**config.mk**
```make
export PLATFORM = asap7
export DESIGN_NAME = reg4_arbiter
export DESIGN_NICKNAME = d
export VERILOG_FILES = /design/src/rtl/reg4_arbiter.sv
export SDC_FILE = /design/constraint.sdc
export NUM_CORES = 1
export LEC_CHECK = 0
export ABC_AREA = 1
export BUFFER_PORTS_ARGS = -buffer_cell BUFx4_ASAP7_75t_R
export CORE_UTILIZATION = 25
export CORNER = TC
export CTS_BUF_LIST = BUFx2_ASAP7_75t_R
export CTS_CLUSTER_SIZE = 8
export DETAILED_ROUTE_END_ITERATION = 8
export SLEW_MARGIN = 40
export SYNTH_ARGS = -nofsm -noshare
export SYNTH_HDL_FRONTEND = slang
export SYNTH_SLANG_ARGS = --single-unit
```
**constraint.sdc**
```tcl
# times in ps, capacitances in fF
create_clock -name clk -period 280 [get_ports clk]
set_input_delay 28 -clock clk [delete_from_list [all_inputs] [get_ports clk]]
set_output_delay 28 -clock clk [all_outputs]
set_load 3 [all_outputs]
```
**src/rtl/reg4_arbiter.sv**
```systemverilog
// Round-robin arbiter that serialises load/clear/set/read requests onto one shared
// set/reset register, one three-cycle IDLE -> EXEC -> DONE transaction at a time.
module reg4_arbiter #(
  parameter int unsigned NREQ = 3,
  parameter int unsigned W    = 4
) (
  input  logic              clk,
  input  logic              reset,
  input  logic [NREQ-1:0]   req,
  input  logic [2*NREQ-1:0] op,
  input  logic [W*NREQ-1:0] wdata,
  output logic [NREQ-1:0]   gnt,
  output logic [NREQ-1:0]   ack,
  output logic [W-1:0]      rdata,
  output logic              busy,
  output logic [W-1:0]      reg_d,
  output logic              reg_set,
  output logic              reg_clr,
  input  logic [W-1:0]      reg_q
);

  localparam int unsigned IdxW = (NREQ > 1) ? $clog2(NREQ) : 1;

  localparam logic [1:0] OpLoad = 2'b00;
  localparam logic [1:0] OpClr  = 2'b01;
  localparam logic [1:0] OpSet  = 2'b10;
  localparam logic [1:0] OpRead = 2'b11;

  typedef enum logic [1:0] {StIdle, StExec, StDone} state_e;

  state_e          state_q, state_d;
  logic [IdxW-1:0] win_q, win_d;
  logic [IdxW-1:0] last_q, last_d;
  logic [1:0]      op_q, op_d;
  logic [W-1:0]    wdata_q, wdata_d;
  logic            set_q, set_d;
  logic            clr_q, clr_d;
  logic [W-1:0]    rdata_q, rdata_d;

  logic [1:0]      op_arr [NREQ];
  logic [W-1:0]    wd_arr [NREQ];
  logic            found;
  logic [IdxW-1:0] pick;
  logic [IdxW-1:0] cand_idx;
  int unsigned     cand;

  always_comb begin
    for (int unsigned i = 0; i < NREQ; i++) begin
      op_arr[i] = op[2*i +: 2];
      wd_arr[i] = wdata[W*i +: W];
    end
  end

  // Rotating priority: search starts one past the previous winner.
  always_comb begin
    found    = 1'b0;
    pick     = '0;
    cand     = 0;
    cand_idx = '0;
    for (int unsigned k = 1; k <= NREQ; k++) begin
      cand     = (32'(last_q) + k) % NREQ;
      cand_idx = IdxW'(cand);
      if (!found && req[cand_idx]) begin
        found = 1'b1;
        pick  = cand_idx;
      end
    end
  end

  // set/clr are registered on entry to EXEC so the register pins never glitch.
  always_comb begin
    state_d = state_q;
    win_d   = win_q;
    last_d  = last_q;
    op_d    = op_q;
    wdata_d = wdata_q;
    set_d   = 1'b0;
    clr_d   = 1'b0;
    rdata_d = rdata_q;
    unique case (state_q)
      StIdle: begin
        if (found) begin
          state_d = StExec;
          win_d   = pick;
          op_d    = op_arr[pick];
          wdata_d = wd_arr[pick];
          set_d   = (op_arr[pick] == OpSet);
          clr_d   = (op_arr[pick] == OpClr);
        end
      end
      StExec: state_d = StDone;
      StDone: begin
        state_d = StIdle;
        last_d  = win_q;
        rdata_d = reg_q;
      end
      default: state_d = StIdle;
    endcase
  end

  always_ff @(posedge clk) begin
    if (reset) begin
      state_q <= StIdle;
      win_q   <= '0;
      last_q  <= IdxW'(NREQ - 1);
      op_q    <= OpRead;
      wdata_q <= '0;
      set_q   <= 1'b0;
      clr_q   <= 1'b0;
      rdata_q <= '0;
    end else begin
      state_q <= state_d;
      win_q   <= win_d;
      last_q  <= last_d;
      op_q    <= op_d;
      wdata_q <= wdata_d;
      set_q   <= set_d;
      clr_q   <= clr_d;
      rdata_q <= rdata_d;
    end
  end

  always_comb begin
    gnt = '0;
    ack = '0;
    if (state_q == StExec) gnt[win_q] = 1'b1;
    if (state_q == StDone) ack[win_q] = 1'b1;
  end

  // In DONE the register already shows the post-op value, so pass it straight through.
  assign rdata   = (state_q == StDone) ? reg_q : rdata_q;
  assign busy    = (state_q != StIdle);
  assign reg_d   = (state_q == StExec && op_q == OpLoad) ? wdata_q : reg_q;
  assign reg_set = set_q;
  assign reg_clr = clr_q;

endmodule

```
* Yosys cells after proc, flatten, opt, wreduce, memory -nomap -nowiden
Index checks and enable logic that the tools add are counted.
** Word-level totals
- Output and inout port bits :: 17
- Word-level logic and storage cells :: 65
- Register bits after elaboration :: 18
** Operators by class
- Div/mod/pow operators :: 3
- Equal/unequal tests :: 5
- Magnitude comparators :: 6
- Add/subtract/negate cells :: 3
- Reduce and logical (&&, ||, !) cells :: 11
- Bitwise logic cells :: 3
- Multiplexer cells :: 26
** Operators with widths (count)
- $mod 32x2->32 const B :: 3
- $mux 4 :: 4
- $lt 2x3->1 const B :: 4
- $mux 2 :: 6
- $bmux 4 s2 :: 1
- $mux 1 :: 7
- $add 2x2->3 const B :: 2
- $bmux 1 s2 :: 3
- $mux 3 :: 2
- $bmux 2 s2 :: 1
- $eq 2x1->1 const B :: 2
- $eq 2x2->1 const B :: 2
- $logic_and 1x1->1 :: 4
- $logic_not 2->1 :: 2
- $pmux 2 s2 :: 1
- $add 2x1->3 const B :: 1
- $ge 3x3->1 const B :: 1
- $not 2->3 :: 1
- $reduce_or 3->1 :: 1
- $demux 1 s2 :: 1
- $ge 2x1->1 const B :: 1
- $logic_not 1->1 :: 2
- $ne 2x2->1 const B :: 1
- $not 1->1 :: 2
- 2 further kinds :: 2

* Depth between registers and ports, before layout
Gate-level depths: netlist (run 1).
- Depth in word-level cells :: 16
- Mapped depth :: 11

* Worst setup path after synthesis (run 1)
Ideal clock, no wire load.
- Path type :: register -> register
- Start :: register last_q[1]
- End :: register wdata_q[2]
- Library setup time :: 20.8 ps
- Data required time :: 259.2 ps
- Stages on the path, launching flop included :: 11
- Path slack :: -1.2 ps
- Data arrival time :: 260.4 ps
- Cells stage by stage :: DFFHQNx1 BUFx12f INVx6 NAND2x2 AOI21x1 NOR2x2 AND2x4 OAI21x1 AND2x2 AOI21x1 OAI21x1
** On the way
- Cells in the longest elaborated chain, start to end :: 15
- Elaborated cells between the ends (all ways) :: 27
- Those cells by class :: add/sub (3); div (3); mux (15); bitwise (1); reduce/logical (5)
** RTL lines
- from (decl) :: line 33 : logic [IdxW-1:0] last_q, last_d;
- from (signal assigned) :: line 105 : last_q <= IdxW'(NREQ - 1);
- from (signal assigned) :: line 114 : last_q <= last_d;
- $add 2x1->3 :: line 61 : cand = (32'(last_q) + k) % NREQ;
- $mod 32x2->32 :: line 61
- $bmux 1 s2 :: line 63 : if (!found && req[cand_idx]) begin
- $mux 1 (not written as such) :: line 63
- $mux 1 :: line 63
- $logic_not 1->1 :: line 63
- $logic_and 1x1->1 :: line 63
- $mux 1 :: line 63
- $logic_not 1->1 :: line 63
- $logic_and 1x1->1 :: line 63
- $mux 2 :: line 63
- $not 2->3 (not written as such) :: line 86 : wdata_d = wd_arr[pick];
- $bmux 4 s2 :: line 86
- $mux 4 (not written as such) (2 in a row) :: line 86
- to (signal assigned) :: line 116 : wdata_q <= wdata_d;
- to (decl) :: line 35 : logic [W-1:0] wdata_q, wdata_d;
Parallel ways exist; a longest one is shown, timed or not. The select of a mux whose other input is x is not followed.
A chain may end at the register's enable or synchronous reset.

* Final worst setup path (run 1)
- Start :: register last_q[0]
- End :: register wdata_q[3]
Same word-level chain as after synthesis.

==> impl_metrics.toml, run 1 <==
[status]
outcome = "finished with violations"
violations = "negative setup slack"

[timing]
rsz0062_at_grt = "yes"
hold_violations = 0
period_share = 1.00
max_freq_mhz = 3570
finalClockSkew_ps = 4.21
worst_slack_ps = -0.488
final.setup.tns_ps = -0.488
slew_headroom = 0.767
setup_viol = 1
holdWs_ps = 3.18
fin_crit_ps = 280
tightest_slew_ps = 74.4
drv_slew = 0

[yosys]
synth_ff_type = "DFFHQNx1"
syn-cell-area_um2 = 19.0
syn_avg_cell_area_um2 = 0.122
synth_seq_area_share = 0.276
yosys.cell_types.count = 25
synthTopCellsByArea = "DFFHQNx1, AOI21x1, NAND2x1, AND2x2, INVx1"
synth-seq-cells = 18
syn_nets = 183
async_reset_ff_frac = 0
synth_warnings = 1
synth_top_area_share = 0.276
yosys.area.top_type = "DFFHQNx1"
synth_cells = 156

[flow_run]
max_cap_viol_count = 0

[layout]
fin_util = 0.357
final_nets = 241
antenna_cells = 0
final_area_um2 = 26.8
fillCellCount = 402
area_growth_pct = 40.7
drive_gt1_frac = 0.455
stdcell_count = 277

[routing]
drc_errors = 0
vias_per_cell = 5.27
wl_um = 367
via_count = 1459
first_pass_iters = 2
routedWlPerCell_um = 1.32
drtAntennaViolNets = 0
drt_iter0_drc = 28

[placed_design]
hpwlAfterDp_um = 324
dpl-instance-area_um2 = 25.7
gp_congestion = 0.495
placed_cells = 268
io_buffers = 43

[die]
fp-row-count = 32
core_um2 = 75.1
die_w_um = 10.7
chipHeight_um = 10.7
start_util = 0.253
dieArea_um2 = 115
io_pins = 44

[clock_tree]
h-tree-depth = 1
cts_buffers = 3
clk_latency_ps = 46
cts_root_buf = "BUFx2"
clockBufferDepth = 2
cts_tree = "built"
path_clk_slew_ps = 33
clock_sinks = 18

[grt]
grtUsagem3 = 0.0788
grt-ovfl-total = 0
grtUsagem4 = 0.0177
grt_busiest_layer = "M2"
grtUsagem2 = 0.0875
grt_pass1_wl_um = 605
grt_max_degree = 15
grt_use_total = 0.0412
grt_pass1_vias = 1439

[power]
cellPowerDensity_nw_per_um2 = 8940
ir_worst_vdd_v = 0.00214
p_leak_uw = 0.0255

[critical_path]
cp_data_arrival_time_ps = 325
worstSetupPathType = "flip-flop to flip-flop"
path_max_fanout = 8
crit_required_ps = 324
start_kind = "flip-flop"
endpoint_kind = "flip-flop"

[min_path]
min_path_type = "input port to flip-flop"
-- state kept, by name, summed over array words and instances (netlist names) --
signal	count
rdata_q	4
win_q	2
reg_clr	1
last_q	2
reg_set	1
state_q	2
op_q	2
wdata_q	4
-- path summary, 6_finish.rpt --
kind / from / to / slack (ps) / depth (start not counted)
worst max register to register: last_q[0]$_SDFFE_PP0P_ / wdata_q[3]$_SDFFE_PP0P_ / -0.5 / 11
worst max-delay path: last_q[0]$_SDFFE_PP0P_ / wdata_q[3]$_SDFFE_PP0P_ / -0.5 / 11
worst min register to register: op_q[0]$_SDFFE_PP1P_ / op_q[0]$_SDFFE_PP1P_ / 68 / 2
worst min-delay path: wdata[10] / wdata_q[2]$_SDFFE_PP0P_ / 3 / 3
-- timing repair --
item,4_1_cts,5_1_grt
setup endpoints to repair,14,12
gates resized for setup,4,5
hold buffers,0,0
pin swaps,3,5
setup buffers,4,1
-- through the flow --
| stage | power (uW) | worst slack [ps] |
|---|---|---|
| 2_1_floorplan | 168 | 2.79 |
| 3_3_place_gp | 200 | -0.966 |
| 3_5_place_dp | 200 | -3.23 |
| 4_1_cts | 240 | 0.329 |
| 5_1_grt | 249 | -11.7 |
| 6_report | 239 | -0.488 |
-- logic make-up after synthesis --
logic type,count (synthesis),synth area share
compound gates,43,0.255
simple gates,64,0.368
buf+inv,31,0.101
flops,18,0.276
-- area by class of cell --
cell class	count	area, um^2	share of cell area
clock buffer	3	0.219	0.00817
timing repair buffer	57	5.90	0.220
clock inverter	1	0.0583	0.00218
multi-input combinational	107	12.1	0.452
inverter	27	1.39	0.0517
sequential	18	5.25	0.196
tap	64	1.87	0.0697
-- placed cells by master, fill, tap and decap left out --
cell type  instances
AOI22x1            4
BUFx6f             4
OA21x2             6
NAND3x2            2
BUFx2              3
AND2x4             3
OAI21x1            9
INVx1             23
AND2x2            11
AND3x1             8
NAND3x1            2
AND5x1             2
NOR3x1             3
NOR2x1            10
AO21x1             7
NAND2x1           13
NOR2x2             5
AND3x4             1
BUFx4             39
DFFHQNx1          18
INVx2              3
BUFx3             10
AO22x1             1
BUFx4f             4
NAND2x2            4
AOI21x1           16
INVx6              1
INVx8              1
-- worst max-delay path: stages, from the launching register on --
cell	delay, ps
DFFHQNx1	57
BUFx6f	26
INVx8	12
NAND3x2	11
NAND2x1	20
NOR2x2	19
BUFx6f	21
NAND3x2	19
NAND2x2	25
AND2x4	33
AOI22x1	19
OAI21x1	14
-- cells in the mapped netlist (3+ instances only) --
cell	number
AOI22x1	4
AND3x1	9
NOR2x2	4
OAI21x1	9
INVx1	24
NAND2x1	13
NOR2x1	11
DFFHQNx1	18
NAND2x2	4
NOR3x1	3
AOI21x1	16
OA21x2	6
AO21x1	7
AND2x2	12
-- where the power goes --
part / switching (uW) / leakage (uW) / internal (uW)
clock: 24.4 / 0.000256 / 12.0
sequential: 5.48 / 0.00401 / 87.9
combinational: 57.8 / 0.0212 / 51.9
-- layer usage --
metal  part of all wire  routed length [um]
M7                    0                   0
M6                    0                   0
M4                0.095                  35
M3                 0.44                 162
M5                0.071                  26
M2                 0.39                 143
Note: power is estimated with default switching activity, not from simulation.
==> run 2: changes to the inputs <==
Settings changed: PLACE_DENSITY from default to 0.47.
==> run 2 against run 1 <==
Effect of this change: the run now ends clean; routed wire length rose by 4.6%; cell count rose by 0.36%; combinational power barely moved; critical path depth fell by 1; clock power rose by 2%; worst hold slack got worse by 0.47 ps; global-route usage rose by 0.31 points; final area fell by 0.11%; sequential power barely moved; die area did not move; flip-flop and latch count did not move.
==> impl_metrics.toml, run 2 (synthesis results as in run 1) <==
[timing]
finalClockSkew_ps = 3.31
rsz0062_at_grt = "yes"
hold_violations = 0
fin_crit_ps = 278
drv_slew = 0
setup_viol = 0
period_share = 0.994
holdWs_ps = 2.71
max_freq_mhz = 3590
slew_headroom = 0.776
tightest_slew_ps = 71.5

[layout]
fin_util = 0.356
antenna_cells = 0
top_regs = "rdata_q x4, wdata_q x4"
area_growth_pct = 40.5
stdcell_count = 278
drive_gt1_frac = 0.458
final_nets = 242
final_cell_mix = "BUFx4, INVx1, DFFHQNx1"
final_common_cell = "BUFx4"

[die]
dieArea_um2 = 115
start_util = 0.253
fp-row-count = 32
die_w_um = 10.7
chipHeight_um = 10.7
core_um2 = 75.1
io_pins = 44

[clock_tree]
clk_latency_ps = 46
clock_sinks = 18
cts_tree = "built"
clockBufferDepth = 2
path_clk_slew_ps = 34
cts_root_buf = "BUFx2"
h-tree-depth = 1
cts.hold.buffers_added = 0
cts_buffers = 3

[critical_path]
worstSetupPathType = "flip-flop to flip-flop"
r2r_setup_slack_ps = 2
crit_required_ps = 314
r2r_start = "last_q[1]$_SDFFE_PP1P_"
cp_data_arrival_time_ps = 313
rr_worst_depth = 10
start_kind = "flip-flop"
path_max_fanout = 6
endpoint_kind = "flip-flop"
reg2reg_to = "wdata_q[0]$_SDFFE_PP0P_"

[routing]
wl_um = 384
drc_errors = 0
m4WireLength_um = 28
vias_per_cell = 5.00
wl_m3_um = 167
first_pass_iters = 2
drtAntennaViolNets = 0
drt_iter0_drc = 35
routedWlPerCell_um = 1.38
routed.top_layer = "M5"
via_count = 1390
wl_m2_um = 163

[power]
ir_worst_vdd_v = 0.00172
power_uw = 238
cellPowerDensity_nw_per_um2 = 8900
p_leak_uw = 0.0255

[placed_design]
io_buffers = 43
gp_congestion = 0.520
hpwlAfterDp_um = 331
placed_cells = 267

[grt]
grt_max_degree = 15
grt_pass1_wl_um = 633
grt_use_total = 0.0443
grt_pass1_vias = 1405
grt-ovfl-total = 0

[min_path]
min_to = "wdata_q[0]$_SDFFE_PP0P_"
min_path_cells = 3
min_from = "wdata[8]"
min_path_type = "input port to flip-flop"

[flow_run]
max_cap_viol_count = 0

[status]
outcome = "finished, final reports clean"
## run 2: final cells by class
cell class	instances	area [um^2]
clock buffers	3	0.219
clock inverters	1	0.0583
fillers	397	48.4
inverters	27	1.39
multi-input cells	107	12.1
flip-flops and latches	18	5.25
well taps	64	1.87
repair buffers	58	5.88
## run 2: per-layer routing
metal	GRT usage	vias up
M4	0.0144	26
M7	0	-
M2	0.104	686
M3	0.0802	58
M1	-	620
M6	0	0
M5	0.0199	0
## run 2: worst max-delay path by stage
| stage | slack, ps | endpoint | cells after the start | from |
|---|---|---|---|---|
| 3_5_place_dp | -3 | reg_clr$_SDFF_PP0_ | 11 | last_q[1]$_SDFFE_PP1P_ |
| 3_3_place_gp | -4 | reg_clr$_SDFF_PP0_ | 11 | last_q[1]$_SDFFE_PP1P_ |
| 6_report | 2 | wdata_q[0]$_SDFFE_PP0P_ | 10 | last_q[1]$_SDFFE_PP1P_ |
| 4_1_cts | -1 | wdata_q[1]$_SDFFE_PP0P_ | 10 | last_q[1]$_SDFFE_PP1P_ |
| 5_1_grt | -14 | wdata_q[0]$_SDFFE_PP0P_ | 11 | last_q[1]$_SDFFE_PP1P_ |
| 2_1_floorplan | 3 | wdata_q[2]$_SDFFE_PP0P_ | 10 | last_q[1]$_SDFFE_PP1P_ |
## run 2: stage by stage
step | setup TNS (ps) | worst slack, ps | area, um^2
after floorplan | 0 | 2.79 | 19.0
after global placement | -20.5 | -4.06 | 25.6
after detailed placement | -16.4 | -2.97 | 25.6
after CTS | -2.42 | -1.23 | 26.4
after global routing | -123 | -14.3 | 26.8
final | 0 | 1.54 | 26.8
## run 2: power breakdown
group	internal [uW]	total (uW)	switching [uW]	leakage [uW]
combinational	50.3	108	57.4	0.0213
clock	12.1	37.3	25.3	0.000256
sequential	87.8	93.1	5.28	0.00401
total	150	238	88.0	0.0255
## run 2: critical path: stages (launching register included)
cell and delay (ps):
DFFHQNx1 58, BUFx6f 27, NAND2x1 22, AOI21x1 19
NOR2x2 19, AND2x4 25, INVx2 7, AOI21x1 29
BUFx3 32, OAI21x1 12, OAI21x1 13
## run 2: repair_timing
item                       4_1_cts  5_1_grt
setup endpoints to repair       18       13
setup buffers                    4        3
gates cloned                     0        0
resized for setup                4        1
pin swaps                        7        4
==> run 3: changes to the inputs <==
Settings changed: CORE_UTILIZATION 25 to 49, MAX_ROUTING_LAYER from default to M5, PLACE_DENSITY 0.47 to 0.8.
==> run 3 against run 2 <==
Effect of this change: via count is 1.6% higher; highest routed layer unchanged; sequential power hardly changed; flip-flop and latch count unchanged; clock power shrank 3%; routed wire length fell by 11%; critical path type unchanged; the run now ends with negative setup slack unresolved.
==> impl_metrics.toml, run 3 (synthesis results as in run 1) <==
[routing]
first_pass_iters = 2
drt_iter0_drc = 4
drc_errors = 0
via_count = 1412
vias_per_cell = 5.56
drtAntennaViolNets = 0
wl_um = 341
routedWlPerCell_um = 1.34

[clock_tree]
path_clk_slew_ps = 33
clockBufferDepth = 2
h-tree-depth = 1
cts_tree = "built"
cts_buffers = 3
cts_root_buf = "BUFx2"
clk_latency_ps = 45
clock_sinks = 18

[critical_path]
worstSetupPathType = "flip-flop to flip-flop"
r2r_setup_slack_ps = -1
reg2reg_to = "wdata_q[0]$_SDFFE_PP0P_"
endpoint_kind = "flip-flop"
path_max_fanout = 7
start_kind = "flip-flop"
crit_required_ps = 313
cp_data_arrival_time_ps = 314
r2r_start = "last_q[1]$_SDFFE_PP1P_"
rr_worst_depth = 10

[die]
start_util = 0.521
core_um2 = 36.6
fp-row-count = 22
die_w_um = 8.23
chipHeight_um = 8.23
dieArea_um2 = 67.8
io_pins = 44

[layout]
top_regs = "rdata_q x4, wdata_q x4"
final_area_um2 = 25.8
final_cell_mix = "BUFx4, INVx1, DFFHQNx1"
area_growth_pct = 35.3
fin_util = 0.705
drive_gt1_frac = 0.448
final_common_cell = "BUFx4"
antenna_cells = 0
final_nets = 238

[status]
violations = "negative setup slack"
outcome = "finished with violations"

[placed_design]
hpwlAfterDp_um = 307
gp_congestion = 0.522
dpl-instance-area_um2 = 24.8
io_buffers = 43

[timing]
slew_headroom = 0.777
worst_slack_ps = -1.10
drv_slew = 0
rsz0062_at_grt = "yes"
hold_violations = 0
fin_crit_ps = 281
max_freq_mhz = 3560
final.setup.tns_ps = -1.89
setup_viol = 4
tightest_slew_ps = 71.4
finalClockSkew_ps = 3.70
period_share = 1.00

[grt]
grtUsagem4 = 0.0129
grt_pass1_wl_um = 595
grtUsagem2 = 0.149
grt-ovfl-total = 0
grt_busiest_layer = "M2"
grt_max_degree = 15
grt_use_total = 0.0864
grt_pass1_vias = 1462
grtUsagem3 = 0.132

[power]
cellPowerDensity_nw_per_um2 = 9120
ir_worst_vdd_v = 0.00323
p_leak_uw = 0.0248

[min_path]
min_from = "wdata[11]"
min_path_type = "input port to flip-flop"
min_path_cells = 3
min_to = "wdata_q[3]$_SDFFE_PP0P_"

[flow_run]
max_cap_viol_count = 0
-- run 3: cell types whose count changed in the layout (fill, tap and decap cells not counted), sizes merged --
cell	previous run	this run
BUF	61	57
-- run 3: timing repair --
action,4_1_cts,5_1_grt
endpoints found under the setup margin,13,13
hold buffers,0,0
gates resized for setup,4,1
pin swaps,4,4
setup buffers,3,2
-- run 3: how the worst max path moves through the flow --
stage,startpoint,end,slack [ps]
finish,last_q[1]$_SDFFE_PP1P_,wdata_q[0]$_SDFFE_PP0P_,-1
global route,last_q[1]$_SDFFE_PP1P_,wdata_q[0]$_SDFFE_PP0P_,-13
CTS,last_q[1]$_SDFFE_PP1P_,wdata_q[0]$_SDFFE_PP0P_,-3
detailed placement,last_q[1]$_SDFFE_PP1P_,wdata_q[0]$_SDFFE_PP0P_,-3
global placement,last_q[1]$_SDFFE_PP1P_,wdata_q[1]$_SDFFE_PP0P_,3
floorplan,last_q[1]$_SDFFE_PP1P_,wdata_q[2]$_SDFFE_PP0P_,3
-- run 3: worst max-delay path: stages, from the launching register on --
cell and delay (ps):
DFFHQNx1 58, BUFx6f 28, INVx6 12, NAND3x1 11, NAND2x1 19, NOR2x2 22, AND2x4 26, OAI21x1 31
BUFx3 32, NOR2x1 13, OAI21x1 13
-- run 3: cell type report --
cell class / count / area (um^2)
Fill cell: 196 / 10.8
Timing Repair Buffer: 54 / 5.47
Tap cell: 44 / 1.28
Clock inverter: 1 / 0.0583
Inverter: 27 / 1.39
Sequential cell: 18 / 5.25
Multi-Input combinational cell: 107 / 12.1
Clock buffer: 3 / 0.219
-- run 3: power breakdown --
part | leakage, uW | internal, uW | total, uW | switching [uW]
clock network | 0.000256 | 12.1 | 36.2 | 24.1
logic | 0.0205 | 48.6 | 105 | 56.8
registers | 0.00401 | 87.9 | 93.4 | 5.51
total | 0.0248 | 149 | 235 | 86.4
-- run 3: per-stage QoR --
stage	hold WS (ps)	power, uW	cells	setup WS (ps)
5_1_grt	3.16	243	254	-12.5
3_3_place_gp	58.9	195	245	3.04
6_report	4.90	235	254	-1.10
4_1_cts	4.49	235	252	-3.00
2_1_floorplan	32.2	168	156	2.79
3_5_place_dp	59.0	196	245	-2.51
-- run 3: metal layers --
layer	routed length (um)	vias up
M1	-	612
M3	163	66
M2	132	708
M7	0	-
M6	0	0
M4	23	26
M5	23	0
